### config.mk
export PLATFORM = ihp-sg13g2
export DESIGN_NAME = dram_reset_sequencer_flat
export DESIGN_NICKNAME = d
export VERILOG_FILES = /design/src/rtl/dram_reset_sequencer_if.sv /design/src/rtl/dram_reset_sequencer.sv /design/src/flat_wrapper.sv
export SDC_FILE = /design/constraint.sdc
export NUM_CORES = 1
export LEC_CHECK = 0
export CAP_MARGIN = 20
export CORE_MARGIN = 20
export CORE_UTILIZATION = 55
export DETAILED_ROUTE_END_ITERATION = 12
export DONT_BUFFER_PORTS = 1
export PLACE_DENSITY_LB_ADDON = 0.05
export SYNTH_ARGS = -nofsm -noshare
export SYNTH_HDL_FRONTEND = slang
export SYNTH_SLANG_ARGS = --single-unit
### constraint.sdc
create_clock -name clk_in -period 4 [get_ports clk_in]
set_input_delay 0.4 -clock clk_in [delete_from_list [all_inputs] [get_ports clk_in]]
set_output_delay 0.4 -clock clk_in [all_outputs]
set_load 0.01 [all_outputs]
### src/rtl/dram_reset_sequencer_if.sv
// rtl/dram_reset_sequencer_if.sv - status/control bundle between the DRAM reset sequencer and its surroundings
//
// Purpose: groups the lock/calibration inputs and the staged-reset and
// health outputs of dram_reset_sequencer into one bundle.
// Signals:
//   clk_in_locked  clock generator lock (asynchronous to the sequencer clock)
//   phy_rdy        PHY calibration complete (synchronous to the sequencer clock)
//   dram_rst       reset to DRAM controller/PHY, active-high
//   user_rst       reset to DRAM user logic, active-high
//   ready          high only while the sequencer is in RUN
//   seq_state      current sequencer state encoding
//   lock_lost_cnt  saturating count of lock losses after lock became stable
//   cal_fail_cnt   saturating count of calibration timeouts
// Modports: master = sequencer side, slave = clock generator / PHY / monitor side.

interface dram_reset_sequencer_if;
    logic       clk_in_locked;
    logic       phy_rdy;
    logic       dram_rst;
    logic       user_rst;
    logic       ready;
    logic [2:0] seq_state;
    logic [7:0] lock_lost_cnt;
    logic [7:0] cal_fail_cnt;

    modport master (
        input  clk_in_locked,
        input  phy_rdy,
        output dram_rst,
        output user_rst,
        output ready,
        output seq_state,
        output lock_lost_cnt,
        output cal_fail_cnt
    );

    modport slave (
        output clk_in_locked,
        output phy_rdy,
        input  dram_rst,
        input  user_rst,
        input  ready,
        input  seq_state,
        input  lock_lost_cnt,
        input  cal_fail_cnt
    );
endinterface

### src/rtl/dram_reset_sequencer.sv
// rtl/dram_reset_sequencer.sv - staged reset release for the DRAM controller/PHY and DRAM user logic
//
// Purpose: waits for a stable clock-generator lock, releases dram_rst, gives
// the PHY a settling delay, then waits (with timeout) for calibration before
// releasing user_rst. Loss of lock restarts the sequence; lock losses and
// calibration timeouts are counted in saturating 8-bit health counters.
// Ports:
//   clk_in  sequencer clock (dram_clk_div)
//   reset   asynchronous active-high reset
//   bus     dram_reset_sequencer_if.master (lock/phy_rdy in, resets/status out)

module dram_reset_sequencer #(
    parameter int unsigned LOCK_HOLD   = 256,
    parameter int unsigned PHY_DELAY   = 16,
    parameter int unsigned CAL_TIMEOUT = 65535
) (
    input  logic                     clk_in,
    input  logic                     reset,
    dram_reset_sequencer_if.master   bus
);

    typedef enum logic [2:0] {
        ST_RESET       = 3'd0,
        ST_WAIT_LOCK   = 3'd1,
        ST_LOCK_STABLE = 3'd2,
        ST_RELEASE     = 3'd3,
        ST_WAIT_CAL    = 3'd4,
        ST_RUN         = 3'd5
    } state_t;

    // Exit compares happen at parameter-1, so cnt never exceeds 65534.
    localparam logic [15:0] LOCK_HOLD_LAST   = 16'(LOCK_HOLD - 1);
    localparam logic [15:0] PHY_DELAY_LAST   = 16'(PHY_DELAY - 1);
    localparam logic [15:0] CAL_TIMEOUT_LAST = 16'(CAL_TIMEOUT - 1);

    state_t      state_q, state_d;
    logic [15:0] cnt_q, cnt_d;
    logic        lock_meta_q;
    logic        lock_s_q;
    logic [7:0]  lock_lost_q, lock_lost_d;
    logic [7:0]  cal_fail_q, cal_fail_d;
    logic        dram_rst_q, dram_rst_d;
    logic        user_rst_q, user_rst_d;
    logic        ready_q, ready_d;

    function automatic logic [7:0] sat_inc(input logic [7:0] v);
        return (v == 8'hFF) ? v : v + 8'd1;
    endfunction

    // Two-flop synchronizer for the asynchronous lock input.
    always_ff @(posedge clk_in or posedge reset) begin
        if (reset) begin
            lock_meta_q <= 1'b0;
            lock_s_q    <= 1'b0;
        end else begin
            lock_meta_q <= bus.clk_in_locked;
            lock_s_q    <= lock_meta_q;
        end
    end

    always_ff @(posedge clk_in or posedge reset) begin
        if (reset) begin
            state_q     <= ST_RESET;
            cnt_q       <= 16'd0;
            lock_lost_q <= 8'd0;
            cal_fail_q  <= 8'd0;
            dram_rst_q  <= 1'b1;
            user_rst_q  <= 1'b1;
            ready_q     <= 1'b0;
        end else begin
            state_q     <= state_d;
            cnt_q       <= cnt_d;
            lock_lost_q <= lock_lost_d;
            cal_fail_q  <= cal_fail_d;
            dram_rst_q  <= dram_rst_d;
            user_rst_q  <= user_rst_d;
            ready_q     <= ready_d;
        end
    end

    always_comb begin
        state_d     = state_q;
        cnt_d       = cnt_q;
        lock_lost_d = lock_lost_q;
        cal_fail_d  = cal_fail_q;

        case (state_q)
            ST_RESET: begin
                state_d = ST_WAIT_LOCK;
                cnt_d   = 16'd0;
            end
            ST_WAIT_LOCK: begin
                if (lock_s_q) begin
                    state_d = ST_LOCK_STABLE;
                    cnt_d   = 16'd0;
                end
            end
            ST_LOCK_STABLE: begin
                // Glitches before lock is proven stable are not counted as losses.
                if (!lock_s_q) begin
                    state_d = ST_WAIT_LOCK;
                    cnt_d   = 16'd0;
                end else if (cnt_q == LOCK_HOLD_LAST) begin
                    state_d = ST_RELEASE;
                    cnt_d   = 16'd0;
                end else begin
                    cnt_d = cnt_q + 16'd1;
                end
            end
            ST_RELEASE: begin
                if (!lock_s_q) begin
                    state_d     = ST_WAIT_LOCK;
                    cnt_d       = 16'd0;
                    lock_lost_d = sat_inc(lock_lost_q);
                end else if (cnt_q == PHY_DELAY_LAST) begin
                    state_d = ST_WAIT_CAL;
                    cnt_d   = 16'd0;
                end else begin
                    cnt_d = cnt_q + 16'd1;
                end
            end
            ST_WAIT_CAL: begin
                // Lock loss outranks both calibration success and timeout.
                if (!lock_s_q) begin
                    state_d     = ST_WAIT_LOCK;
                    cnt_d       = 16'd0;
                    lock_lost_d = sat_inc(lock_lost_q);
                end else if (bus.phy_rdy) begin
                    state_d = ST_RUN;
                end else if (cnt_q == CAL_TIMEOUT_LAST) begin
                    state_d    = ST_LOCK_STABLE;
                    cnt_d      = 16'd0;
                    cal_fail_d = sat_inc(cal_fail_q);
                end else begin
                    cnt_d = cnt_q + 16'd1;
                end
            end
            ST_RUN: begin
                if (!lock_s_q) begin
                    state_d     = ST_WAIT_LOCK;
                    cnt_d       = 16'd0;
                    lock_lost_d = sat_inc(lock_lost_q);
                end else if (!bus.phy_rdy) begin
                    state_d = ST_LOCK_STABLE;
                    cnt_d   = 16'd0;
                end
            end
            default: begin
                state_d = ST_RESET;
                cnt_d   = 16'd0;
            end
        endcase
    end

    // Outputs are decoded from the next state so they register on the same
    // edge as the state itself.
    always_comb begin
        dram_rst_d = 1'b0;
        user_rst_d = 1'b1;
        ready_d    = 1'b0;
        case (state_d)
            ST_RESET, ST_WAIT_LOCK, ST_LOCK_STABLE: dram_rst_d = 1'b1;
            ST_RUN: begin
                user_rst_d = 1'b0;
                ready_d    = 1'b1;
            end
            default: dram_rst_d = 1'b0;
        endcase
    end

    assign bus.dram_rst      = dram_rst_q;
    assign bus.user_rst      = user_rst_q;
    assign bus.ready         = ready_q;
    assign bus.seq_state     = state_q;
    assign bus.lock_lost_cnt = lock_lost_q;
    assign bus.cal_fail_cnt  = cal_fail_q;

endmodule

### src/flat_wrapper.sv
// flat-port wrapper written by rule: the top's interface ports become plain ports
module dram_reset_sequencer_flat 
#(
    parameter int unsigned LOCK_HOLD   = 256,
    parameter int unsigned PHY_DELAY   = 16,
    parameter int unsigned CAL_TIMEOUT = 65535
)
  (clk_in, reset, bus_clk_in_locked, bus_phy_rdy, bus_dram_rst, bus_user_rst, bus_ready, bus_seq_state, bus_lock_lost_cnt, bus_cal_fail_cnt);
  dram_reset_sequencer_if bus_i ();
  input  logic clk_in;
  input  logic reset;
  input wire logic [$bits(bus_i.clk_in_locked)-1:0] bus_clk_in_locked;
  input wire logic [$bits(bus_i.phy_rdy)-1:0] bus_phy_rdy;
  output wire logic [$bits(bus_i.dram_rst)-1:0] bus_dram_rst;
  output wire logic [$bits(bus_i.user_rst)-1:0] bus_user_rst;
  output wire logic [$bits(bus_i.ready)-1:0] bus_ready;
  output wire logic [$bits(bus_i.seq_state)-1:0] bus_seq_state;
  output wire logic [$bits(bus_i.lock_lost_cnt)-1:0] bus_lock_lost_cnt;
  output wire logic [$bits(bus_i.cal_fail_cnt)-1:0] bus_cal_fail_cnt;
  assign bus_i.clk_in_locked = bus_clk_in_locked;
  assign bus_i.phy_rdy = bus_phy_rdy;
  assign bus_dram_rst = bus_i.dram_rst;
  assign bus_user_rst = bus_i.user_rst;
  assign bus_ready = bus_i.ready;
  assign bus_seq_state = bus_i.seq_state;
  assign bus_lock_lost_cnt = bus_i.lock_lost_cnt;
  assign bus_cal_fail_cnt = bus_i.cal_fail_cnt;
  dram_reset_sequencer #(.LOCK_HOLD(LOCK_HOLD), .PHY_DELAY(PHY_DELAY), .CAL_TIMEOUT(CAL_TIMEOUT)) u_core (.clk_in(clk_in), .reset(reset), .bus(bus_i));
endmodule
==> metrics.yaml, run 1 <==
run_status: "completed"
final_critical_path_share_of_the_clock_period: 0.401
detail_route.vias_per_cell: 6.31
routed_wirelength_mm: 5.40
fin_total_pwr_mw: 0.826
grt_start_max_net_pins: 9
post_layout_inst_area_sq_um: 3770
crit_path_start: "u_core.bus.seq_state[1]"
maxSlewViolCount: 0
postSynthRegisterBits: 40
via_count: 1427
netSwitchingPower_mw: 0.142
power.leakage_nw: 162
min_from: "u_core.lock_meta_q"
die_area_sq_um: 14800
synth.avg_cell_area_sq_um: 17.1
tritoncts.num_buffers: 9
rr_startpoint: "u_core.bus.seq_state[1]"
timing.hold.worst.class: "register to register"
clk_pin_slew_ps: 40
start_kind: "register"
pin_count: 26
chipHeight_um: 121
fin_tns_setup_ps: 0
drv_fanout: 0
transition_time_at_the_pin_with_the_least_slew_margin_ps: 289
arrival_ps: 1710
cp_common_cell: "nor2b_1"
clock_path_buffers: 2
timing.final.setup_violations: 0
drc_violation_count_after_routing: 0
fillers: 317
area.growth.synth_to_final_pct: 3.43
gp_congestion: 0.495
floorplan.die.width_um: 121
portBuffers: 0
dr.first_iter.drc_count: 46
yosysSeqAreaShare: 0.537
internal_power_contribution_mw: 0.684
unrepaired_setup_endpoints_after_global_routing: "no"
worstPathBufferInverterCount: 1
power.share.switching: 0.172
ys_warn_count: 1
netlist_instances: 213
vdd_ir_drop_max_v: 0.00168
grt_antenna_before_repair: 0
antennaDiodeCount: 0
nWellTaps: 0
post_route_cells_drive_above_1_share: 0.0531
endpoint_class_of_the_critical_path: "register"
coreArea_sq_um: 6130
number_of_maximum_capacitance_constraint_violations: 0
hold_viol_final: 0
synth_fp_nets: 217
ctsResizeCount: 0
period_minus_slack_ps: 1600
final_critical_path_setup_slack_ps: 2400
holdWs_ps: 200
longest_individual_stage_delay_on_the_worst_path_ps: 270
critical_path.max_fanout: 8
clock-sinks: 40
global_route_wire_length_before_repair_mm: 8.96
ctsRootBufferMaster: "buf_4"
worst_clock_skew_ps: 4.35
std_cell_rows: 20
relSlewSlack: 0.885
post-cts-setup-buffer-count: 0
cts_hold_repair.buffers: 0
worst_path_max_delay_cell: "nand4_1"
dpl_cell_area_sq_um: 3640
deepest_level_of_the_cts_h_tree: 3
synth_top_cell_area_share: 0.537
preCtsSetupSlack_ps: 2410
drt-wirelength-per-cell_um: 23.9
timing.critical_path.cells: "buf_1 > nor2b_1 > and2_1 > nand4_1 > nor2_1 > nand3b_1 > nor2b_1"
detail-route-antenna-nets: 0
critical_path.top_delay_family: "simple AND/OR/NAND/NOR gates"
vias_in_the_first_global_route: 1459
required_ps: 4110
timing.fmax_ghz: 0.624
power.density_cell_area_nw_per_um2: 219
count_of_nets_after_finishing: 232
combinationalPowerShare: 0.061
hpwlAfterDp_mm: 4.18
drtPass1Iterations: 4
synth_cell_types: 29
timing_worst_setup_path_type: "register to register"
clock_latency_reported_for_the_late_side_of_the_worst_skew_pair_ps: 220
initial_core_util: 0.595
grt_overflow: 0
tritoncts: "built"
yosys-top-cells-area: "dfrbpq_1, nor2_1, xnor2_1"
power.share.clock: 0.199
yosysTopAreaCell: "dfrbpq_1"
grtUsageTotal: 0.0558
p_seq_frac: 0.740
synthesized_cell_area_sq_um: 3650
## final cells by class
type | instances | area, sq um | share of cell area
inverters | 17 | 92.5 | 0.0245
multi-input cells | 149 | 1510 | 0.400
flip-flops and latches | 40 | 1960 | 0.519
clock buffers | 9 | 131 | 0.0346
repair buffers | 11 | 79.8 | 0.0212
## cell usage after synthesis (all sizes together)
library cell   n
nor2b          5
inv           17
a21o           3
nand3b         1
dfrbpq        40
a21oi         10
buf            7
xnor2         16
and2           3
a221oi         2
a22oi          1
nor2          32
or2            3
xor2           9
nand3          8
mux2           2
nor4           3
nand4          9
nand2b         3
and4           4
nand2         17
or3            2
o21ai          7
nor3           9
## cell usage in the layout (no fill, tap or decap), drive strengths merged, types with 4 or more instances in the layout
master / Yosys / layout
nand3: 8 / 8
nor3: 9 / 9
and4: 4 / 4
inv: 17 / 17
xor2: 9 / 9
xnor2: 16 / 16
nor2b: 5 / 5
nor2: 32 / 32
nand2: 17 / 17
dfrbpq: 40 / 40
buf: 7 / 20
nand4: 9 / 9
a21oi: 10 / 10
o21ai: 7 / 7
## worst paths after layout
path	cells after the start	end	slack [ps]
setup / recovery	7	u_core.bus.cal_fail_cnt[6]	2400
hold / removal	0	u_core.lock_s_q	200
setup reg to reg	7	u_core.bus.cal_fail_cnt[6]	2400
hold reg to reg	0	u_core.lock_s_q	200
max in group asynchronous	3	u_core.cnt_q[13]	3060
min in group asynchronous	1	u_core.bus.cal_fail_cnt[2]	420
## per-stage QoR
step,utilization,std cells
floorplan,-,213
global placement,0.594,217
detailed placement,0.594,217
CTS,0.615,226
global route,0.615,226
finish,0.615,226
## registers in the layout, summed over array words and instances, names as in the netlist
| register | flops |
|---|---|
| u_core.bus.cal_fail_cnt | 8 |
| u_core.bus.dram_rst | 1 |
| u_core.bus.lock_lost_cnt | 8 |
| u_core.bus.ready | 1 |
| u_core.bus.seq_state | 3 |
| u_core.bus.user_rst | 1 |
| u_core.cnt_q | 16 |
| u_core.lock_meta_q | 1 |
| u_core.lock_s_q | 1 |
## logic make-up after synthesis
family          count (synthesis)  synth area share
simple gates                   99             0.241
xor+xnor                       25            0.0995
buf+inv                        24            0.0487
compound gates                 23            0.0636
flops                          40             0.537
mux                             2           0.00995
## routing by layer
| metal | vias to the layer above | GRT usage | wire length [um] |
|---|---|---|---|
| Metal2 | 638 | 0.149 | 2950 |
| Metal5 | - | 0 | 0 |
| Metal4 | 0 | 0 | 88 |
| Metal1 | 768 | - | - |
| Metal3 | 21 | 0.0823 | 2360 |
## power groups by stage
stage | registers, mW | clock network (mW) | logic, mW
final | 0.611 | 0.164 | 0.0502
after global routing | 0.616 | 0.185 | 0.0561
after CTS | 0.613 | 0.171 | 0.0505
after detailed placement | 0.619 | 0 | 0.0502
after global placement | 0.618 | 0 | 0.0481
after floorplan | 0.609 | 0 | 0.0451
## worst reg2reg max path, stage delays in order, from the launching register on
cell and delay [ps]:
dfrbpq_1 230, buf_1 170, nor2b_1 190, and2_1 150
nand4_1 270, nor2_1 260, nand3b_1 140, nor2b_1 90
No activity file was read; power rests on OpenSTA's default activity.
==> run 2: changes to the inputs <==
==> constraint.sdc (replaced) <==
create_clock -name clk_in -period 1.45 [get_ports clk_in]
set_input_delay 0.145 -clock clk_in [delete_from_list [all_inputs] [get_ports clk_in]]
set_output_delay 0.145 -clock clk_in [all_outputs]
set_load 0.01 [all_outputs]
==> run 2 against run 1 <==
  * Non-clock buffer count grew 9
  * Clock power increased to 2.7 times the previous value
  * Fmax is 18% higher
  * Power rose to 2.8 times the previous value
  * Critical endpoint is now u_core.bus.cal_fail_cnt[3]
  * Via count up 3.7%
  * Final cell count grew 4.0%
  * Die area unchanged
  * First-iteration DRC count is 80% higher
  * Routed wire length increased by 1.6%
  * Critical path type unchanged
  * Clock skew rose by 0.72 ps
  * Utilization is 2.0 points higher
==> metrics.yaml, run 2 (synthesis results as in run 1) <==
clock_path_buffers: 2  # unchanged
clock-sinks: 40  # unchanged
layout_common_cells: "dfrbpq_1, nor2_1, nand2_1, inv_1, xnor2_1"
grt_antenna_before_repair: 0  # unchanged
drv_fanout: 0  # unchanged
power.density_cell_area_nw_per_um2: 587  # +170%
tritoncts: "built"
rr_startpoint: "u_core.cnt_q[8]"
power.leakage_nw: 157  # -3.2%
relSlewSlack: 0.908  # +0.0236
floorplan.die.width_um: 121  # unchanged
vias_in_the_first_global_route: 1501  # +2.9%
preCtsSetupSlack_ps: 28.1  # -2390 ps
timing.fmax_ghz: 0.735  # +18%
arrival_ps: 1460  # -250 ps
drc_violation_count_after_routing: 0  # unchanged
registers.top_by_ff_count: "u_core.cnt_q"
crit_path_start: "u_core.cnt_q[8]"
p_seq_frac: 0.738  # -0.002
dr.first_iter.drc_count: 83  # +80%
timing.final.setup_violations: 0  # unchanged
die_area_sq_um: 14800  # unchanged
required_ps: 1550  # -2560 ps
post_route_cells_drive_above_1_share: 0.0766  # +0.0235
pin_count: 26  # unchanged
worst_clock_skew_ps: 5.07  # +0.720 ps
drtPass1Iterations: 4  # unchanged
largest_register_ffs: 16  # unchanged
ctsRootBufferMaster: "buf_4"
number_of_maximum_capacitance_constraint_violations: 0  # unchanged
global_route_wire_length_before_repair_mm: 8.99  # +0.31%
endpoint_class_of_the_critical_path: "register"
clk_pin_slew_ps: 40  # about the same
grt_overflow: 0  # unchanged
routed_wirelength_mm: 5.49  # +1.6%
via_count: 1480  # +3.7%
transition_time_at_the_pin_with_the_least_slew_margin_ps: 230  # -59.2 ps
maxSlewViolCount: 0  # unchanged
antennaDiodeCount: 0  # unchanged
hpwlAfterDp_mm: 4.23  # +1.4%
final_critical_path_setup_slack_ps: 90.4  # -2310 ps
combinationalPowerShare: 0.065  # +0.004
chipHeight_um: 121  # unchanged
start_kind: "register"
drt-wirelength-per-cell_um: 23.4  # -2.3%
area.growth.synth_to_final_pct: 6.71
power.share.switching: 0.172  # about the same
critical_path.max_fanout: 6  # -2
run_status: "completed"
tritoncts.num_buffers: 9  # unchanged
timing_worst_setup_path_type: "register to register"
hold_viol_final: 0  # unchanged
deepest_level_of_the_cts_h_tree: 3  # unchanged
nWellTaps: 0  # unchanged
power.share.clock: 0.197  # -0.002
initial_core_util: 0.595  # unchanged
std_cell_rows: 20  # unchanged
vdd_ir_drop_max_v: 0.00371  # +120%
timing.hold.worst.class: "primary input to asynchronous set/reset pin"
final_critical_path_share_of_the_clock_period: 0.938  # +0.537
internal_power_contribution_mw: 1.89  # +180%
coreArea_sq_um: 6130  # unchanged
count_of_nets_after_finishing: 241  # +3.9%
detail_route.vias_per_cell: 6.30  # -0.26%
fin_total_pwr_mw: 2.28  # +180%
clock_latency_reported_for_the_late_side_of_the_worst_skew_pair_ps: 220  # about the same
holdWs_ps: 146  # -54.0 ps
netSwitchingPower_mw: 0.392  # +180%
portBuffers: 0  # unchanged
mostFrequentLayoutCell: "dfrbpq_1"
grt_start_max_net_pins: 9  # unchanged
gp_congestion: 0.504  # +2.0%
grtUsageTotal: 0.0563  # +0.000498
detail-route-antenna-nets: 0  # unchanged
period_minus_slack_ps: 1360  # -243 ps
[run 2: what timing repair did]
| item | 4_1_cts | 5_1_grt |
|---|---|---|
| hold buffers | 1 | 1 |
| resized for setup | 0 | 3 |
| endpoints found under the hold margin | 1 | 2 |
| setup endpoints to repair | 0 | 8 |
| setup buffers | 0 | 2 |
[run 2: path summary, 6_finish.rpt]
| kind | to | slack [ps] | cells past startpoint |
|---|---|---|---|
| max in group asynchronous | u_core.cnt_q[12] | 850 | 3 |
| max reg2reg | u_core.bus.cal_fail_cnt[3] | 90 | 7 |
| max | u_core.bus.cal_fail_cnt[3] | 90 | 7 |
| min in group clk_in | u_core.cnt_q[4] | 170 | 4 |
| min reg2reg | u_core.lock_s_q | 200 | 0 |
| min | u_core.bus.seq_state[2] | 150 | 1 |
[run 2: power groups by stage]
stage | Combinational [mW] | Clock (mW) | Sequential (mW)
floorplan | 0.124 | 0 | 1.68
global placement | 0.139 | 0 | 1.70
detailed placement | 0.147 | 0 | 1.71
CTS | 0.149 | 0.466 | 1.69
global route | 0.168 | 0.510 | 1.70
finish | 0.149 | 0.450 | 1.68
[run 2: final cells by class]
class	count	area, sq um
multi-input cells	149	1540
repair buffers	20	174
inverters	17	92.5
fillers	313	2240
flip-flops and latches	40	1960
clock buffers	9	131
[run 2: layer usage]
layer   track usage  up-vias  routed length [um]
Metal5            0        -                   0
Metal4            0        0                 152
Metal3       0.0890       28                2460
Metal2        0.143      664                2880
Metal1            -      788                   -
[run 2: per-stage QoR]
| stage | instances | cell area (sq um) | TNS [ps] | util |
|---|---|---|---|---|
| final | 235 | 3890 | 0 | 0.635 |
| after global routing | 235 | 3890 | -60.8 | 0.635 |
| after CTS | 232 | 3830 | 0 | 0.625 |
| after detailed placement | 222 | 3680 | 0 | 0.601 |
| after global placement | 222 | 3680 | 0 | 0.601 |
| after floorplan | 213 | 3650 | 0 | - |
[run 2: critical path: stages (launching register included)]
cell      delay [ps]
dfrbpq_1         250
nand4_1          210
nor3_2           150
nand4_1          130
buf_4            120
or2_1            170
nor2_1           100
xor2_1           110
==> run 3: changes to the inputs <==
--- a/config.mk
+++ b/config.mk
@@ -10,6 +10,7 @@
 export CORE_UTILIZATION = 55
 export DETAILED_ROUTE_END_ITERATION = 12
 export DONT_BUFFER_PORTS = 1
+export GPL_TIMING_DRIVEN = 0
 export PLACE_DENSITY_LB_ADDON = 0.05
 export SYNTH_ARGS = -nofsm -noshare
 export SYNTH_HDL_FRONTEND = slang
==> run 3 against run 2 <==
  * Clock power is 2% higher
  * Clock skew about the same
  * First-iteration DRC count decreased by 1.2%
  * Critical endpoint is now u_core.bus.cal_fail_cnt[2]
  * Largest cell class unchanged
  * Largest power group unchanged
==> metrics.yaml, run 3 (synthesis results as in run 1) <==
power.leakage_nw: 153  # -2.6%
initial_core_util: 0.595  # unchanged
fin_total_pwr_mw: 2.32  # +1.5%
worst_r2r_endpoint: "u_core.bus.cal_fail_cnt[2]"
multiInputGateArea_sq_um: 1530  # -0.35%
drc_violation_count_after_routing: 0  # unchanged
detail_route.vias_per_cell: 6.22  # -1.3%
start_kind: "register"
antennaDiodeCount: 0  # unchanged
area.growth.synth_to_final_pct: 9.60
chipHeight_um: 121  # unchanged
routed_wirelength_mm: 5.76  # +4.9%
worst-r2r-cell-count: 10  # +3
portBuffers: 0  # unchanged
relSlewSlack: 0.876  # -0.0327
fillers: 296  # -5.4%
std_cell_rows: 20  # unchanged
routed-wl-metal4_um: 116  # -24%
clock_path_buffers: 2  # unchanged
fin_tns_setup_ps: 0  # unchanged
period_minus_slack_ps: 1380  # +17.9 ps
drt-wirelength-per-cell_um: 23.7  # +1.4%
ctsRootBufferMaster: "buf_4"
run_status: "completed"
hpwlAfterDp_mm: 4.24  # +0.13%
grt_antenna_before_repair: 0  # unchanged
vdd_ir_drop_max_v: 0.00397  # +7.0%
clock_latency_reported_for_the_late_side_of_the_worst_skew_pair_ps: 220  # about the same
wirelength_metal2_mm: 3.08  # +6.9%
required_ps: 1550  # about the same
worst_clock_skew_ps: 4.80  # -0.270 ps
timing.final.setup_violations: 0  # unchanged
crit_path_start: "u_core.bus.seq_state[1]"
grt_start_max_net_pins: 9  # unchanged
gp_congestion: 0.501  # -0.63%
die_area_sq_um: 14800  # unchanged
timing_worst_setup_path_type: "register to register"
drv_fanout: 0  # unchanged
grt_overflow: 0  # unchanged
instances_no_fill: 243  # +3.4%
placed_cells_incl_taps: 224  # +0.90%
coreArea_sq_um: 6130  # unchanged
timing.critical_path.to: "u_core.bus.cal_fail_cnt[2]"
ff_latch_area_sq_um: 1970  # +0.56%
nWellTaps: 0  # unchanged
clk_pin_slew_ps: 40  # about the same
mostFrequentLayoutCell: "dfrbpq_1"
count_of_nets_after_finishing: 249  # +3.3%
global_route_wire_length_before_repair_mm: 9.14  # +1.6%
largest_register_ffs: 16  # unchanged
drtPass1Iterations: 4  # unchanged
endpoint_class_of_the_critical_path: "register"
clock-sinks: 40  # unchanged
deepest_level_of_the_cts_h_tree: 3  # unchanged
via_count: 1511  # +2.1%
critical_path.max_fanout: 8  # +2
post_route_cells_drive_above_1_share: 0.140  # +0.0633
floorplan.die.width_um: 121  # unchanged
transition_time_at_the_pin_with_the_least_slew_margin_ps: 312  # +81.9 ps
tritoncts.num_buffers: 9  # unchanged
detailroute.wirelength.metal3_mm: 2.56  # +4.2%
registers.top_by_ff_count: "u_core.cnt_q"
pin_count: 26  # unchanged
r2r_slack_ps: 70  # -20 ps
maxSlewViolCount: 0  # unchanged
vias_in_the_first_global_route: 1489  # -0.80%
power.density_cell_area_nw_per_um2: 580  # -1.2%
layout_common_cells: "dfrbpq_1, nor2_1, inv_1"
tritoncts: "built"
number_of_maximum_capacitance_constraint_violations: 0  # unchanged
detail-route-antenna-nets: 0  # unchanged
dr.first_iter.drc_count: 82  # -1.2%
final_core_util: 0.652  # +0.0172
final_critical_path_share_of_the_clock_period: 0.950  # +0.0123
arrival_ps: 1470  # about the same
maxUsedRoutingLayer: "Metal4"
hold_viol_final: 0  # unchanged
timing.fmax_ghz: 0.726  # -1.3%
grtUsageTotal: 0.0574  # +0.00114
rr_startpoint: "u_core.bus.seq_state[1]"
timing.hold.worst.class: "primary input to register"
-- run 3: worst min path at each step --
| stage | start | endpoint | cells past startpoint | slack [ps] |
|---|---|---|---|---|
| 2_1_floorplan | bus_clk_in_locked | u_core.lock_meta_q | 0 | 180 |
| 3_3_place_gp | bus_clk_in_locked | u_core.lock_meta_q | 0 | 180 |
| 3_5_place_dp | bus_clk_in_locked | u_core.lock_meta_q | 0 | 180 |
| 4_1_cts | bus_phy_rdy | u_core.bus.ready | 1 | 20 |
| 5_1_grt | bus_phy_rdy | u_core.bus.ready | 1 | 5 |
| 6_report | bus_phy_rdy | u_core.bus.ready | 1 | 20 |
-- run 3: cell type report --
cell class                      count  area share
Clock buffer                        9      0.0327
Buffer                              7      0.0213
Inverter                           17      0.0231
Timing Repair Buffer               21      0.0472
Multi-Input combinational cell    149       0.383
Sequential cell                    40       0.493
-- run 3: power breakdown --
part	switching (mW)	internal, mW	total [mW]
Clock	0.232	0.227	0.460
Combinational	0.0863	0.0852	0.171
Sequential	0.0896	1.60	1.69
Total	0.408	1.91	2.32
-- run 3: critical path, cell delays in order (launching register included) --
cell and delay (ps):
dfrbpq_1 210, buf_4 90, buf_2 110, nor2b_2 100, and2_1 120, nand4_1 120
buf_4 120, or2_1 110, buf_4 90, nor3_2 80, xor2_1 110
-- run 3: repair_timing --
action / 4_1_cts / 5_1_grt
setup buffers: 2 / 7
endpoints found under the hold margin: 1 / 0
pin swaps: 0 / 3
setup endpoints to repair: 21 / 13
hold buffers: 1 / 0
resized for setup: 7 / 10
-- run 3: per-stage QoR --
stage | setup slack (ps) | hold WS, ps | area (sq um)
floorplan | 158 | 177 | 3650
global placement | -36.9 | 177 | 3650
detailed placement | -179 | 177 | 3730
CTS | 3.72 | 15.4 | 3920
global route | -12.7 | 4.95 | 4000
finish | 72.5 | 21.2 | 4000
-- run 3: routing by layer --
layer   up-vias  global-route usage
Metal1      805                   -
Metal2      681               0.149
Metal3       25              0.0882
Metal4        0                   0
Metal5        -                   0
